File: src/rtl/led_text_pkg.sv
// Shared constants and character mapping for the scrolling LED text engine.
package led_text_pkg;
   localparam logic [7:0]  CHAR_BASE   = 8'h20;
   localparam logic [7:0]  CHAR_MAX    = 8'h7F;
   localparam int unsigned FONT_ADDR_W = 10;
   localparam int unsigned COL_W       = 3;
   localparam int unsigned CHAR_IDX_W  = 7;

   typedef logic [COL_W-1:0]      col_t;
   typedef logic [CHAR_IDX_W-1:0] char_idx_t;

   // Bytes outside the printable range fall back to the space glyph.
   function automatic char_idx_t char_idx(input logic [7:0] c);
      char_idx_t idx;
      idx = '0;
      if (c >= CHAR_BASE && c <= CHAR_MAX) idx = char_idx_t'(c - CHAR_BASE);
      return idx;
   endfunction
endpackage

File: src/rtl/tick_divider.sv
// Column-rate divider: one-clock tick every DIV_COEF+1 enabled clocks.
module tick_divider #(
   parameter logic [31:0] DIV_COEF = 32'd5000
) (
   input  logic clk_in,
   input  logic nrst,
   input  logic en,
   output logic tick
);
   logic [31:0] cnt_q, cnt_d;

   always_comb begin
      tick  = 1'b0;
      cnt_d = cnt_q;
      if (!en) begin
         cnt_d = '0;
      end else if (cnt_q == DIV_COEF) begin
         tick  = 1'b1;
         cnt_d = '0;
      end else begin
         cnt_d = cnt_q + 32'd1;
      end
   end

   always_ff @(posedge clk_in or negedge nrst) begin
      if (!nrst) cnt_q <= '0;
      else       cnt_q <= cnt_d;
   end
endmodule

File: src/rtl/led_text_engine.sv
// Scrolling text engine: walks a message column by column, drives an external
// synchronous font ROM and presents the bit-reversed glyph column on the LEDs.
module led_text_engine
   import led_text_pkg::*;
#(
   parameter logic [31:0] DIV_COEF = 32'd5000,
   parameter int unsigned MSG_LEN  = 16,
   parameter int unsigned COLS     = 6,
   parameter int unsigned LED_W    = 8
) (
   input  logic                       clk_in,
   input  logic                       nrst,
   input  logic                       en,
   input  logic                       dir,
   input  logic                       wr_en,
   input  logic [$clog2(MSG_LEN)-1:0] wr_addr,
   input  logic [7:0]                 wr_data,
   output logic [FONT_ADDR_W-1:0]     font_addr,
   input  logic [LED_W-1:0]           font_data,
   output logic [LED_W-1:0]           led,
   output logic                       frame_done
);
   localparam int unsigned POS_W = $clog2(MSG_LEN);

   logic                   tick, col_wrap;
   col_t                   col_q, col_d, rd_col;
   logic [POS_W-1:0]       pos_q, pos_d, rd_pos;
   logic                   dir_q, dir_d;
   logic                   frame_done_q, frame_done_d;
   logic                   en_p1_q, en_p2_q;
   logic [FONT_ADDR_W-1:0] font_addr_q, font_addr_d;
   logic [LED_W-1:0]       led_q, led_d;
   logic [7:0]             msg_q [MSG_LEN];

   tick_divider #(.DIV_COEF(DIV_COEF)) u_div (
      .clk_in (clk_in),
      .nrst   (nrst),
      .en     (en),
      .tick   (tick)
   );

   always_comb begin
      col_wrap     = tick && (col_q == col_t'(COLS - 1));
      col_d        = col_q;
      pos_d        = pos_q;
      if (tick) col_d = col_wrap ? '0 : col_q + col_t'(1);
      if (col_wrap) pos_d = pos_q + POS_W'(1);
      frame_done_d = col_wrap && (pos_q == POS_W'(MSG_LEN - 1));
      // Direction only changes between characters so a glyph is never torn.
      dir_d        = (!en || col_wrap) ? dir : dir_q;
      rd_pos       = dir_q ? POS_W'(MSG_LEN - 1) - pos_q : pos_q;
      rd_col       = dir_q ? col_t'(COLS - 1) - col_q : col_q;
      font_addr_d  = {char_idx(msg_q[rd_pos]), rd_col};
      led_d        = '0;
      for (int unsigned i = 0; i < LED_W; i++) led_d[i] = font_data[LED_W-1-i];
      if (!en_p2_q) led_d = '0;
   end

   always_ff @(posedge clk_in or negedge nrst) begin
      if (!nrst) begin
         col_q        <= '0;
         pos_q        <= '0;
         dir_q        <= 1'b0;
         frame_done_q <= 1'b0;
         en_p1_q      <= 1'b0;
         en_p2_q      <= 1'b0;
         font_addr_q  <= '0;
         led_q        <= '0;
      end else begin
         col_q        <= col_d;
         pos_q        <= pos_d;
         dir_q        <= dir_d;
         frame_done_q <= frame_done_d;
         en_p1_q      <= en;
         en_p2_q      <= en_p1_q;
         font_addr_q  <= font_addr_d;
         led_q        <= led_d;
      end
   end

   always_ff @(posedge clk_in or negedge nrst) begin
      if (!nrst) begin
         for (int unsigned i = 0; i < MSG_LEN; i++) msg_q[i] <= CHAR_BASE;
      end else if (wr_en) begin
         msg_q[wr_addr] <= wr_data;
      end
   end

   assign font_addr  = font_addr_q;
   assign led        = led_q;
   assign frame_done = frame_done_q;
endmodule
File: config.mk
export PLATFORM = asap7
export DESIGN_NAME = led_text_engine
export DESIGN_NICKNAME = d
export VERILOG_FILES = /design/src/rtl/led_text_pkg.sv /design/src/rtl/tick_divider.sv /design/src/rtl/led_text_engine.sv
export SDC_FILE = /design/constraint.sdc
export NUM_CORES = 1
export LEC_CHECK = 0
export BUFFER_PORTS_ARGS = -buffer_cell BUFx2_ASAP7_75t_R
export CAP_MARGIN = 10
export CORE_MARGIN = 1
export CORE_UTILIZATION = 35
export CORNER = BC
export CTS_CLUSTER_SIZE = 16
export DETAILED_ROUTE_END_ITERATION = 8
export GPL_ROUTABILITY_DRIVEN = 0
export PLACE_DENSITY_LB_ADDON = 0.05
export SKIP_CTS_REPAIR_TIMING = 1
export SLEW_MARGIN = 25
export SYNTH_ARGS = -nofsm -noshare
export SYNTH_HDL_FRONTEND = slang
export SYNTH_SLANG_ARGS = --single-unit
File: constraint.sdc
# times in ps, capacitances in fF
create_clock -name clk_in -period 480 [get_ports clk_in]
set_input_delay 24 -clock clk_in [delete_from_list [all_inputs] [get_ports clk_in]]
set_output_delay 24 -clock clk_in [all_outputs]
set_load 3 [all_outputs]
==> results.md, run 1 <==
* Core area at 425.5 um^2
* Compound-gate portion of the synthesized area at 0.2202
* Dominant synthesized flop cell: DFFASRHQNx1
* Setup_tns at 0 ps
* Filler Cell Count at 2,160
* Leakage at 82.65 nW
* Async set or reset register ratio after synthesis at 1.000
* # setup viols final at 0
* Worst-path clk slew at ~15 ps
* F_max at 2816 MHz
* Layout Skew at 7.406 ps
* CTS max path bufs at 2
* Setup crit end kind: flop
* XOR/XNOR Fraction of Synth Area at 0.02333
* Layout cell share with drive strength beyond 1 at 0.2994
* Cells after Synth at between 1,000 and 1,500
* Worst-skew pair later-pin latency at around 70 ps
* CTS tree: done
* Total of max-cap violations at 0
* H-tree depth at 4
* Die X-Extent at 22.79 um
* Clk Tree Root Cell: BUFx4
* Final Hold Vio Count at 0
* Tot GR Track Use at 0.08913
* Final Instance Area at 172.0 um^2
* Hold path start: wr_data[4]
* Starting Density at 0.3554
* Setup CP Type: reg -> reg
* Grt ovf at 0
* Via count of the first global-routing pass at 8,922
* CP max FO at 22
* Via Count at 10,540
* Worst slew pin tran at 131.8 ps
* HP Class: in -> reg
* # IOs at 44
* Status: finished clean
* First-pass detailed-route iteration total at 4
* Clock Sinks at 189
* Largest net degree at the start of global routing at 71
* Worst setup path startpoint: pos_q[1]
* Post-Syn Area per Cell at 0.1455 um^2
* Fraction of the mapped netlist area in adder cells at 0
* Final Slew Violations at 0
* Detailed-route DRC error count at 0
* Relative slew slack at 0.5880
* Port Buffers at 43
* PwrDens at roughly 9400 nW/um^2
* Placed cell areas at approximately 160 um^2
* DR iter-0 viols at between 200 and 300
* Wire per inst at around 2.6 um
* Final nets at about 1,300
* First-pass GRT wire length at 5518 um
* Die height at 22.79 um
* Distinct cells, synth at 42
* DP Wirelength at 2527 um
* Syn-to-layout area delta at 13.75%
* Period utilization at 0.7397
* Sequential area share after synthesis at 0.4738
* Simple-gate share of the synthesized area at 0.2241
* Critical path arrival at 415 ps
* Via/cell ratio at 7.280
* Peak VDD IR at roughly 0.0029 V
* WL final at 3776 um
* Ys Warns at 1
* RSZ-0062 raised after global routing: false
* Post-route minimum period at between 300 and 400 ps
* FF-to-FF Start: pos_q[1]
* Largest family of logic cells by synthesized area: simple AND/OR/NAND/NOR gates
* Synth Cell Area at roughly 150 um^2
* Overall power at 1.617 mW
* Die area at 519.2 um^2
* Ant diodes at 0
* FP Rows at 76
* Startpoint Class: flop
* CTS Buf Count at 17
* Worst path required time at 539 ps
* Register bit total from synthesis at 189
* ANT nets after route at 0
[critical path, stage by stage (launching register included)]
cell         delay [ps]
DFFASRHQNx1          95
INVx1                64
AND2x2               44
AO221x1              26
AO222x2              29
AO32x1               42
OA221x2              39
[synth_stat cells (8+ instances only)]
library cell	instances	share of area
AO21x1	91	0.053
XNOR2x2	10	0.011
OR3x1	33	0.019
OA21x2	110	0.074
OR2x2	9	0.0052
OAI21x1	16	0.012
AND2x2	57	0.033
INVx1	76	0.022
NAND2x1	139	0.080
OAI22x1	11	0.011
DFFASRHQNx1	189	0.47
AND4x1	12	0.0081
OR4x1	8	0.0054
XOR2x2	12	0.013
AO221x1	22	0.021
AND3x1	36	0.021
NOR2x1	64	0.037
OA211x2	13	0.010
BUFx2	72	0.035
AO33x2	10	0.0096
[path summary, 6_finish.rpt]
check	endpoint	slack [ps]	cells past startpoint
max in group asynchronous	msg_q[61]	396	5
worst min-delay path	msg_q[116]	5	3
min in group asynchronous	u_div.cnt_q[26]	14	5
worst max register to register	font_addr[4]	125	6
worst min register to register	en_p2_q	31	1
worst max-delay path	font_addr[4]	125	6
[sequential cells by signal (all words and copies together), names as in the netlist]
| register | flops |
|---|---|
| msg_q | 128 |
| u_div.cnt_q | 32 |
| font_addr | 10 |
| led | 8 |
| pos_q | 4 |
| col_q | 3 |
| dir_q | 1 |
| en_p1_q | 1 |
| en_p2_q | 1 |
| frame_done | 1 |
[per-stage QoR]
| step | std cells | worst slack [ps] | utilization | hold WS (ps) |
|---|---|---|---|---|
| after detailed placement | 1355 | 139.2 | 0.3811 | 31.36 |
| after global routing | 1448 | 115.7 | 0.4042 | 0.5669 |
| after floorplan | 1227 | 221.0 | - | -1.792 |
| after CTS | 1385 | 132.2 | 0.3929 | -37.73 |
| after global placement | 1355 | 138.2 | 0.3811 | 30.95 |
| final | 1448 | 124.9 | 0.4042 | 5.181 |
[cell usage in the layout (no fill, tap or decap), types with 4 or more instances in the layout]
| cell type | Yosys | final |
|---|---|---|
| OR3x1 | 33 | 33 |
| BUFx10 | 0 | 16 |
| AND2x2 | 57 | 57 |
| XNOR2x2 | 10 | 10 |
| NAND2x1 | 139 | 139 |
| AO221x1 | 22 | 22 |
| OA221x2 | 5 | 5 |
| INVx1 | 76 | 76 |
| AO21x1 | 91 | 91 |
| AND5x1 | 7 | 7 |
| BUFx3 | 1 | 7 |
| DFFASRHQNx1 | 189 | 189 |
| OA21x2 | 110 | 110 |
| XOR2x2 | 12 | 12 |
| TIEHIx1 | 1 | 189 |
| OA211x2 | 13 | 13 |
| BUFx2 | 72 | 105 |
| AND4x1 | 12 | 12 |
| OR3x2 | 4 | 4 |
| AO33x2 | 10 | 10 |
| OR2x2 | 9 | 9 |
| AOI21x1 | 4 | 4 |
| OR4x1 | 8 | 8 |
| AND3x1 | 36 | 36 |
| NOR2x1 | 64 | 64 |
| OAI22x1 | 11 | 11 |
| OA22x2 | 4 | 4 |
| OAI21x1 | 16 | 16 |
[final cells by class]
| type | instances | area, um^2 | share of cell area |
|---|---|---|---|
| clock buffers | 22 | 4.316 | 0.02509 |
| clock inverters | 8 | 0.6853 | 0.003984 |
| inverters | 76 | 3.324 | 0.01933 |
| multi-input cells | 699 | 70.71 | 0.4111 |
| flip-flops and latches | 189 | 71.65 | 0.4165 |
| well taps | 152 | 4.432 | 0.02577 |
| tie cells | 189 | 8.267 | 0.04806 |
| repair buffers | 113 | 8.617 | 0.05010 |
[cell families after synthesis]
logic type,after synthesis
AOI/OAI and AO/OA,299
buffers and inverters,150
xor gates and xnor gates,22
other,1
and+or+nand+nor,378
DFF,189
[power by group]
| group | switching (mW) | internal (mW) | leakage [nW] |
|---|---|---|---|
| clock network | 0.230 | 0.262 | 4.59 |
| registers | 0.0896 | 0.620 | 22.0 |
| logic | 0.194 | 0.221 | 56.1 |
[per-layer routing]
| layer | track usage | part of all wire | wire, um | vias to the layer above |
|---|---|---|---|---|
| M7 | 0 | 0 | 0 | - |
| M6 | 0 | 0 | 0 | 0 |
| M5 | 0.02336 | 0.019 | 73 | 0 |
| M4 | 0.02272 | 0.058 | 218 | 54 |
| M3 | 0.1615 | 0.46 | 1744 | 419 |
| M2 | 0.2327 | 0.46 | 1739 | 6208 |
| M1 | - | - | - | 3860 |
Note: power is estimated with default switching activity, not from simulation.
==> inputs of run 2 (changes only) <==
==> constraint.sdc (replaced) <==
# times in ps, capacitances in fF
create_clock -name clk_in -period 290 [get_ports clk_in]
set_input_delay 14.5 -clock clk_in [delete_from_list [all_inputs] [get_ports clk_in]]
set_output_delay 14.5 -clock clk_in [all_outputs]
set_load 3 [all_outputs]
==> run 2 against run 1 <==
  * Clock power up 61%
  * Utilization rose by 0.78 points
  * Count of clock-buffer cells in the layout increased by 4
  * Critical path type unchanged
  * Critical endpoint is now font_addr[8]
  * Largest cell class unchanged
==> results.md, run 2 (synthesis gave the netlist of run 1 again) <==
* Worst slew pin tran at 190.5 ps
* Largest net degree at the start of global routing at just under 60
* Final Hold Vio Count at 0
* Ant diodes at 0
* H-tree depth at 4
* Die height at about 23 um
* Peak VDD IR at 0.005572 V
* Crit-path slowest cell: DFFASRHQNx1
* PwrDens at 15,240 nW/um^2
* Grt ovf at 0
* CTS max path bufs at 2
* CP Cell Sequence: BUFx3, OR2x2, OA211x2, AOI21x1, OA31x2, AO32x1, AND3x1
* First-pass GRT wire length at 5497 um
* Hold WS at roughly 5.6 ps
* # setup viols final at 0
* Leakage at approximately 86 nW
* FP Rows at 76
* First-pass detailed-route iteration total at 3
* Detailed-route DRC error count at 0
* Total of max-cap violations at 0
* Layout Skew at ~11 ps
* Die X-Extent at 22.79 um
* CTS tree: done
* Starting Density at 0.3554
* Buf+Inv Stages, Crit Path at 1
* Via/cell ratio at ~7.3
* DR iter-0 viols at 386
* HP Class: in -> reg
* Final setup margin at around 18 ps
* Clk Tree Root Cell: BUFx4
* Setup_tns at 0 ps
* CP max FO at 18
* Wire per inst at 2.585 um
* Status: finished clean
* # IOs at 44
* Overall power at roughly 2.7 mW
* Die area at 519.2 um^2
* Startpoint Class: flop
* Layout cell share with drive strength beyond 1 at 0.3224
* Worst path required time at 341 ps
* Tot GR Track Use at 0.08900
* Setup crit end kind: flop
* Crit-path max cell delay at around 63 ps
* Reg with most FFs: msg_q
* Worst-path clk slew at 14 ps
* CTS Buf Count at 17
* ANT nets after route at 0
* Place WS at between 20 and 25 ps
* F_max at 3670 MHz
* Top delay family on crit path: compound AO/OA/AOI/OAI gates
* Final nets at 1,353
* Final non-filler cell total at 1,492
* WL final at 3857 um
* Worst-skew pair later-pin latency at between 70 and 80 ps
* Via count of the first global-routing pass at between 9,000 and 10,000
* DP Wirelength at about 2500 um
* Clock Sinks at about 190
* Via Count at 10,890
* Period utilization at 0.9395
* RSZ-0062 raised after global routing: false
* Largest register FFs at 128
* Syn-to-layout area delta at 15.95%
* Relative slew slack at 0.4046
* DP Cell Count at 1,378
* Final Slew Violations at 0
* Critical path arrival at 323 ps
* Most frequent cells in the layout: DFFASRHQNx1 (189), TIEHIx1 (189), NAND2x1 (139)
* Core area at around 430 um^2
* Post-route minimum period at 272.4 ps
* Port Buffers at 43
* Setup CP Type: reg -> reg
run 2: cell types whose count changed in the layout (fill, tap and decap cells not counted), sizes merged:
cell | before | now
BUF | 135 | 182
INV | 84 | 81
run 2: final timing paths:
path / slack (ps) / to / cells past startpoint / start
max: 18 / font_addr[8] / 7 / pos_q[0]
min reg2reg: 29 / en_p2_q / 1 / en_p1_q
max in group asynchronous: 171 / msg_q[125] / 6 / nrst
min in group asynchronous: 14 / u_div.cnt_q[30] / 6 / nrst
min: 6 / msg_q[99] / 3 / wr_addr[1]
max reg2reg: 18 / font_addr[8] / 7 / pos_q[0]
run 2: tightest hold or removal path: stages:
cell and delay (ps):
BUFx2 16, AND4x1 37, AO21x1 23
run 2: report_power, final:
part	switching (mW)	leakage, nW	internal, mW	total (mW)
sequential	0.144	22.0	1.03	1.17
combinational	0.330	59.3	0.378	0.708
clock	0.365	4.37	0.429	0.794
run 2: final cells by class:
type | count | area, um^2
well taps | 152 | 4.432
flip-flops and latches | 189 | 71.65
fillers | 2199 | 250.2
tie cells | 189 | 8.267
clock inverters | 5 | 0.3791
multi-input cells | 699 | 70.71
clock buffers | 26 | 4.491
repair buffers | 156 | 12.07
inverters | 76 | 3.324
run 2: metal layers:
metal  wire length, um  GRT usage  vias to the layer above
M1                   -          -                     3947
M2                1825     0.2373                     6490
M3                1758     0.1580                      401
M4                 205    0.02235                       53
M5                  67    0.02289                        0
M6                   0          0                        0
M7                   0          0                        -
run 2: through the flow:
stage,utilization,cell area (um^2)
floorplan,-,159.4
global placement,0.3864,164.4
detailed placement,0.3864,164.4
CTS,0.3978,169.3
global route,0.4120,175.3
finish,0.4120,175.3
==> inputs of run 3 (changes only) <==
--- a/config.mk
+++ b/config.mk
@@ -7,12 +7,13 @@
 export LEC_CHECK = 0
 export BUFFER_PORTS_ARGS = -buffer_cell BUFx2_ASAP7_75t_R
 export CAP_MARGIN = 10
-export CORE_MARGIN = 1
+export CORE_MARGIN = 1.5
 export CORE_UTILIZATION = 35
 export CORNER = BC
 export CTS_CLUSTER_SIZE = 16
 export DETAILED_ROUTE_END_ITERATION = 8
 export GPL_ROUTABILITY_DRIVEN = 0
+export MAX_ROUTING_LAYER = M5
 export PLACE_DENSITY_LB_ADDON = 0.05
 export SKIP_CTS_REPAIR_TIMING = 1
 export SLEW_MARGIN = 25
==> run 3 against run 2 <==
  * Maximum frequency grew 0.95%
  * Sequential power about the same
  * Sequential share of layout area increased by 0.085 points
  * Count of clock-buffer cells in the layout is 1 lower
  * Clock power is 3.5% higher
  * First-iteration DRC count is 34% lower
  * Die area up 9.0%
  * Total power rose by 0.82%
  * Largest cell class unchanged
==> results.md, run 3 (synthesis gave the netlist of run 1 again) <==
* Via/cell ratio at ~7.3
* Setup_tns at 0 ps
* RSZ-0062 raised after global routing: false
* # IOs at 44
* PwrDens at between 15,000 and 20,000 nW/um^2
* # setup viols final at 0
* F_max at 3705 MHz
* FP Rows at 76
* Clk Tree Root Cell: BUFx4
* Worst-path clk slew at 13 ps
* Via Count at 10,780
* Post-route minimum period at 269.9 ps
* Worst-skew pair later-pin latency at 69 ps
* Clock Power Share at 0.305
* Worst slew pin tran at between 200 and 250 ps
* Leakage at about 86 nW
* CTS max path bufs at 2
* Final setup margin at 20.12 ps
* Layout cell share with drive strength beyond 1 at 0.3183
* First-pass GRT wire length at 5463 um
* CTS Buf Count at 17
* CP max FO at 27
* Crit-path max cell delay at 53 ps
* Grt ovf at 0
* Worst path required time at 350 ps
* DR iter-0 viols at 255
* Detailed-route DRC error count at 0
* Final Hold Vio Count at 0
* Relative slew slack at 0.3682
* Setup crit end kind: flop
* Period utilization at 0.9306
* Startpoint Class: flop
* Die height at between 20 and 25 um
* Largest register FFs at 128
* Via count of the first global-routing pass at about 8,900
* Switching power at 0.8544 mW
* Status: finished clean
* Comb pwr share at 0.261
* Wire per inst at approximately 2.6 um
* Crit-path slowest cell: DFFASRHQNx1
* DP Wirelength at 2548 um
* Place WS at 28.45 ps
* Most frequent cells in the layout: DFFASRHQNx1 (189), TIEHIx1 (189), NAND2x1 (139)
* Ant diodes at 0
* Syn-to-layout area delta at 15.71%
* Reg with most FFs: msg_q
* Switch share at 0.3171
* WL final at slightly below 4000 um
* Die X-Extent at between 20 and 25 um
* Peak VDD IR at 0.005272 V
* H-tree depth at 4
* Largest net degree at the start of global routing at 54
* Die area at 565.7 um^2
* Register share of total power at 0.434
* Setup CP Type: reg -> reg
* DP Cell Count at approximately 1,400
* Critical path arrival at 330 ps
* Core area at 425.5 um^2
* First-pass detailed-route iteration total at 4
* Clock Sinks at 189
* P_int at 1.840 mW
* Total of max-cap violations at 0
* Final nets at about 1,300
* Layout Skew at 5.480 ps
* Starting Density at 0.3554
* CTS tree: done
* Tot GR Track Use at 0.1039
* Port Buffers at between 40 and 50
* Final non-filler cell total at 1,484
* Final Slew Violations at 0
* HP Class: in -> reg
* ANT nets after route at 0
* CP Cell Sequence: BUFx6f, OR2x2, OA211x2, AOI21x1, OR3x1, AO32x1, OA221x2
run 3: cell type report:
class | instances | area, um^2
clock buffer | 25 | 4.520
clock inverter | 7 | 0.6269
fill | 2186 | 250.5
inverter | 76 | 3.324
multi-input combinational | 699 | 70.71
sequential | 189 | 71.65
tap | 152 | 4.432
tie | 189 | 8.267
timing repair buffer | 147 | 11.43
run 3: per-stage QoR:
stage | total power, mW | cell area [um^2] | utilization | hold WS [ps]
3_5_place_dp | 1.864 | 164.2 | 0.3859 | 28.96
3_3_place_gp | 1.864 | 164.2 | 0.3859 | 28.90
4_1_cts | 2.685 | 169.3 | 0.3980 | -46.96
2_1_floorplan | 1.734 | 159.4 | - | -11.29
6_report | 2.694 | 175.0 | 0.4112 | 4.611
5_1_grt | 2.783 | 175.0 | 0.4112 | 0.06331
run 3: routing by layer:
metal,track usage,up-vias,routed length [um]
M1,-,3930,-
M5,0.01973,0,68
M6,-,0,0
M7,-,-,0
M3,0.1412,422,1736
M2,0.2131,6376,1846
M4,0.01990,53,231
run 3: path summary, 6_finish.rpt:
path,start,endpoint,slack [ps],depth (start not counted)
setup reg to reg,pos_q[0],font_addr[7],20,7
hold reg to reg,en_p1_q,en_p2_q,32,1
hold / removal,wr_en,msg_q[86],5,4
max in group asynchronous,nrst,msg_q[29],159,5
setup / recovery,pos_q[0],font_addr[7],20,7
min in group asynchronous,nrst,msg_q[81],9,5
run 3: critical path, delay by kind of cell, from the launching register on:
kind	cells	cell delay, ps
AO/OA/AOI/OAI	4	115
buffers and inverters	1	26
flip-flops	1	53
AND/OR/NAND/NOR	2	61
run 3: power groups by stage:
stage / registers (mW) / clock network (mW) / logic [mW]
2_1_floorplan: 1.16 / 0 / 0.570
3_3_place_gp: 1.19 / 0 / 0.673
3_5_place_dp: 1.19 / 0 / 0.677
4_1_cts: 1.17 / 0.836 / 0.678
5_1_grt: 1.18 / 0.864 / 0.739
6_report: 1.17 / 0.822 / 0.703
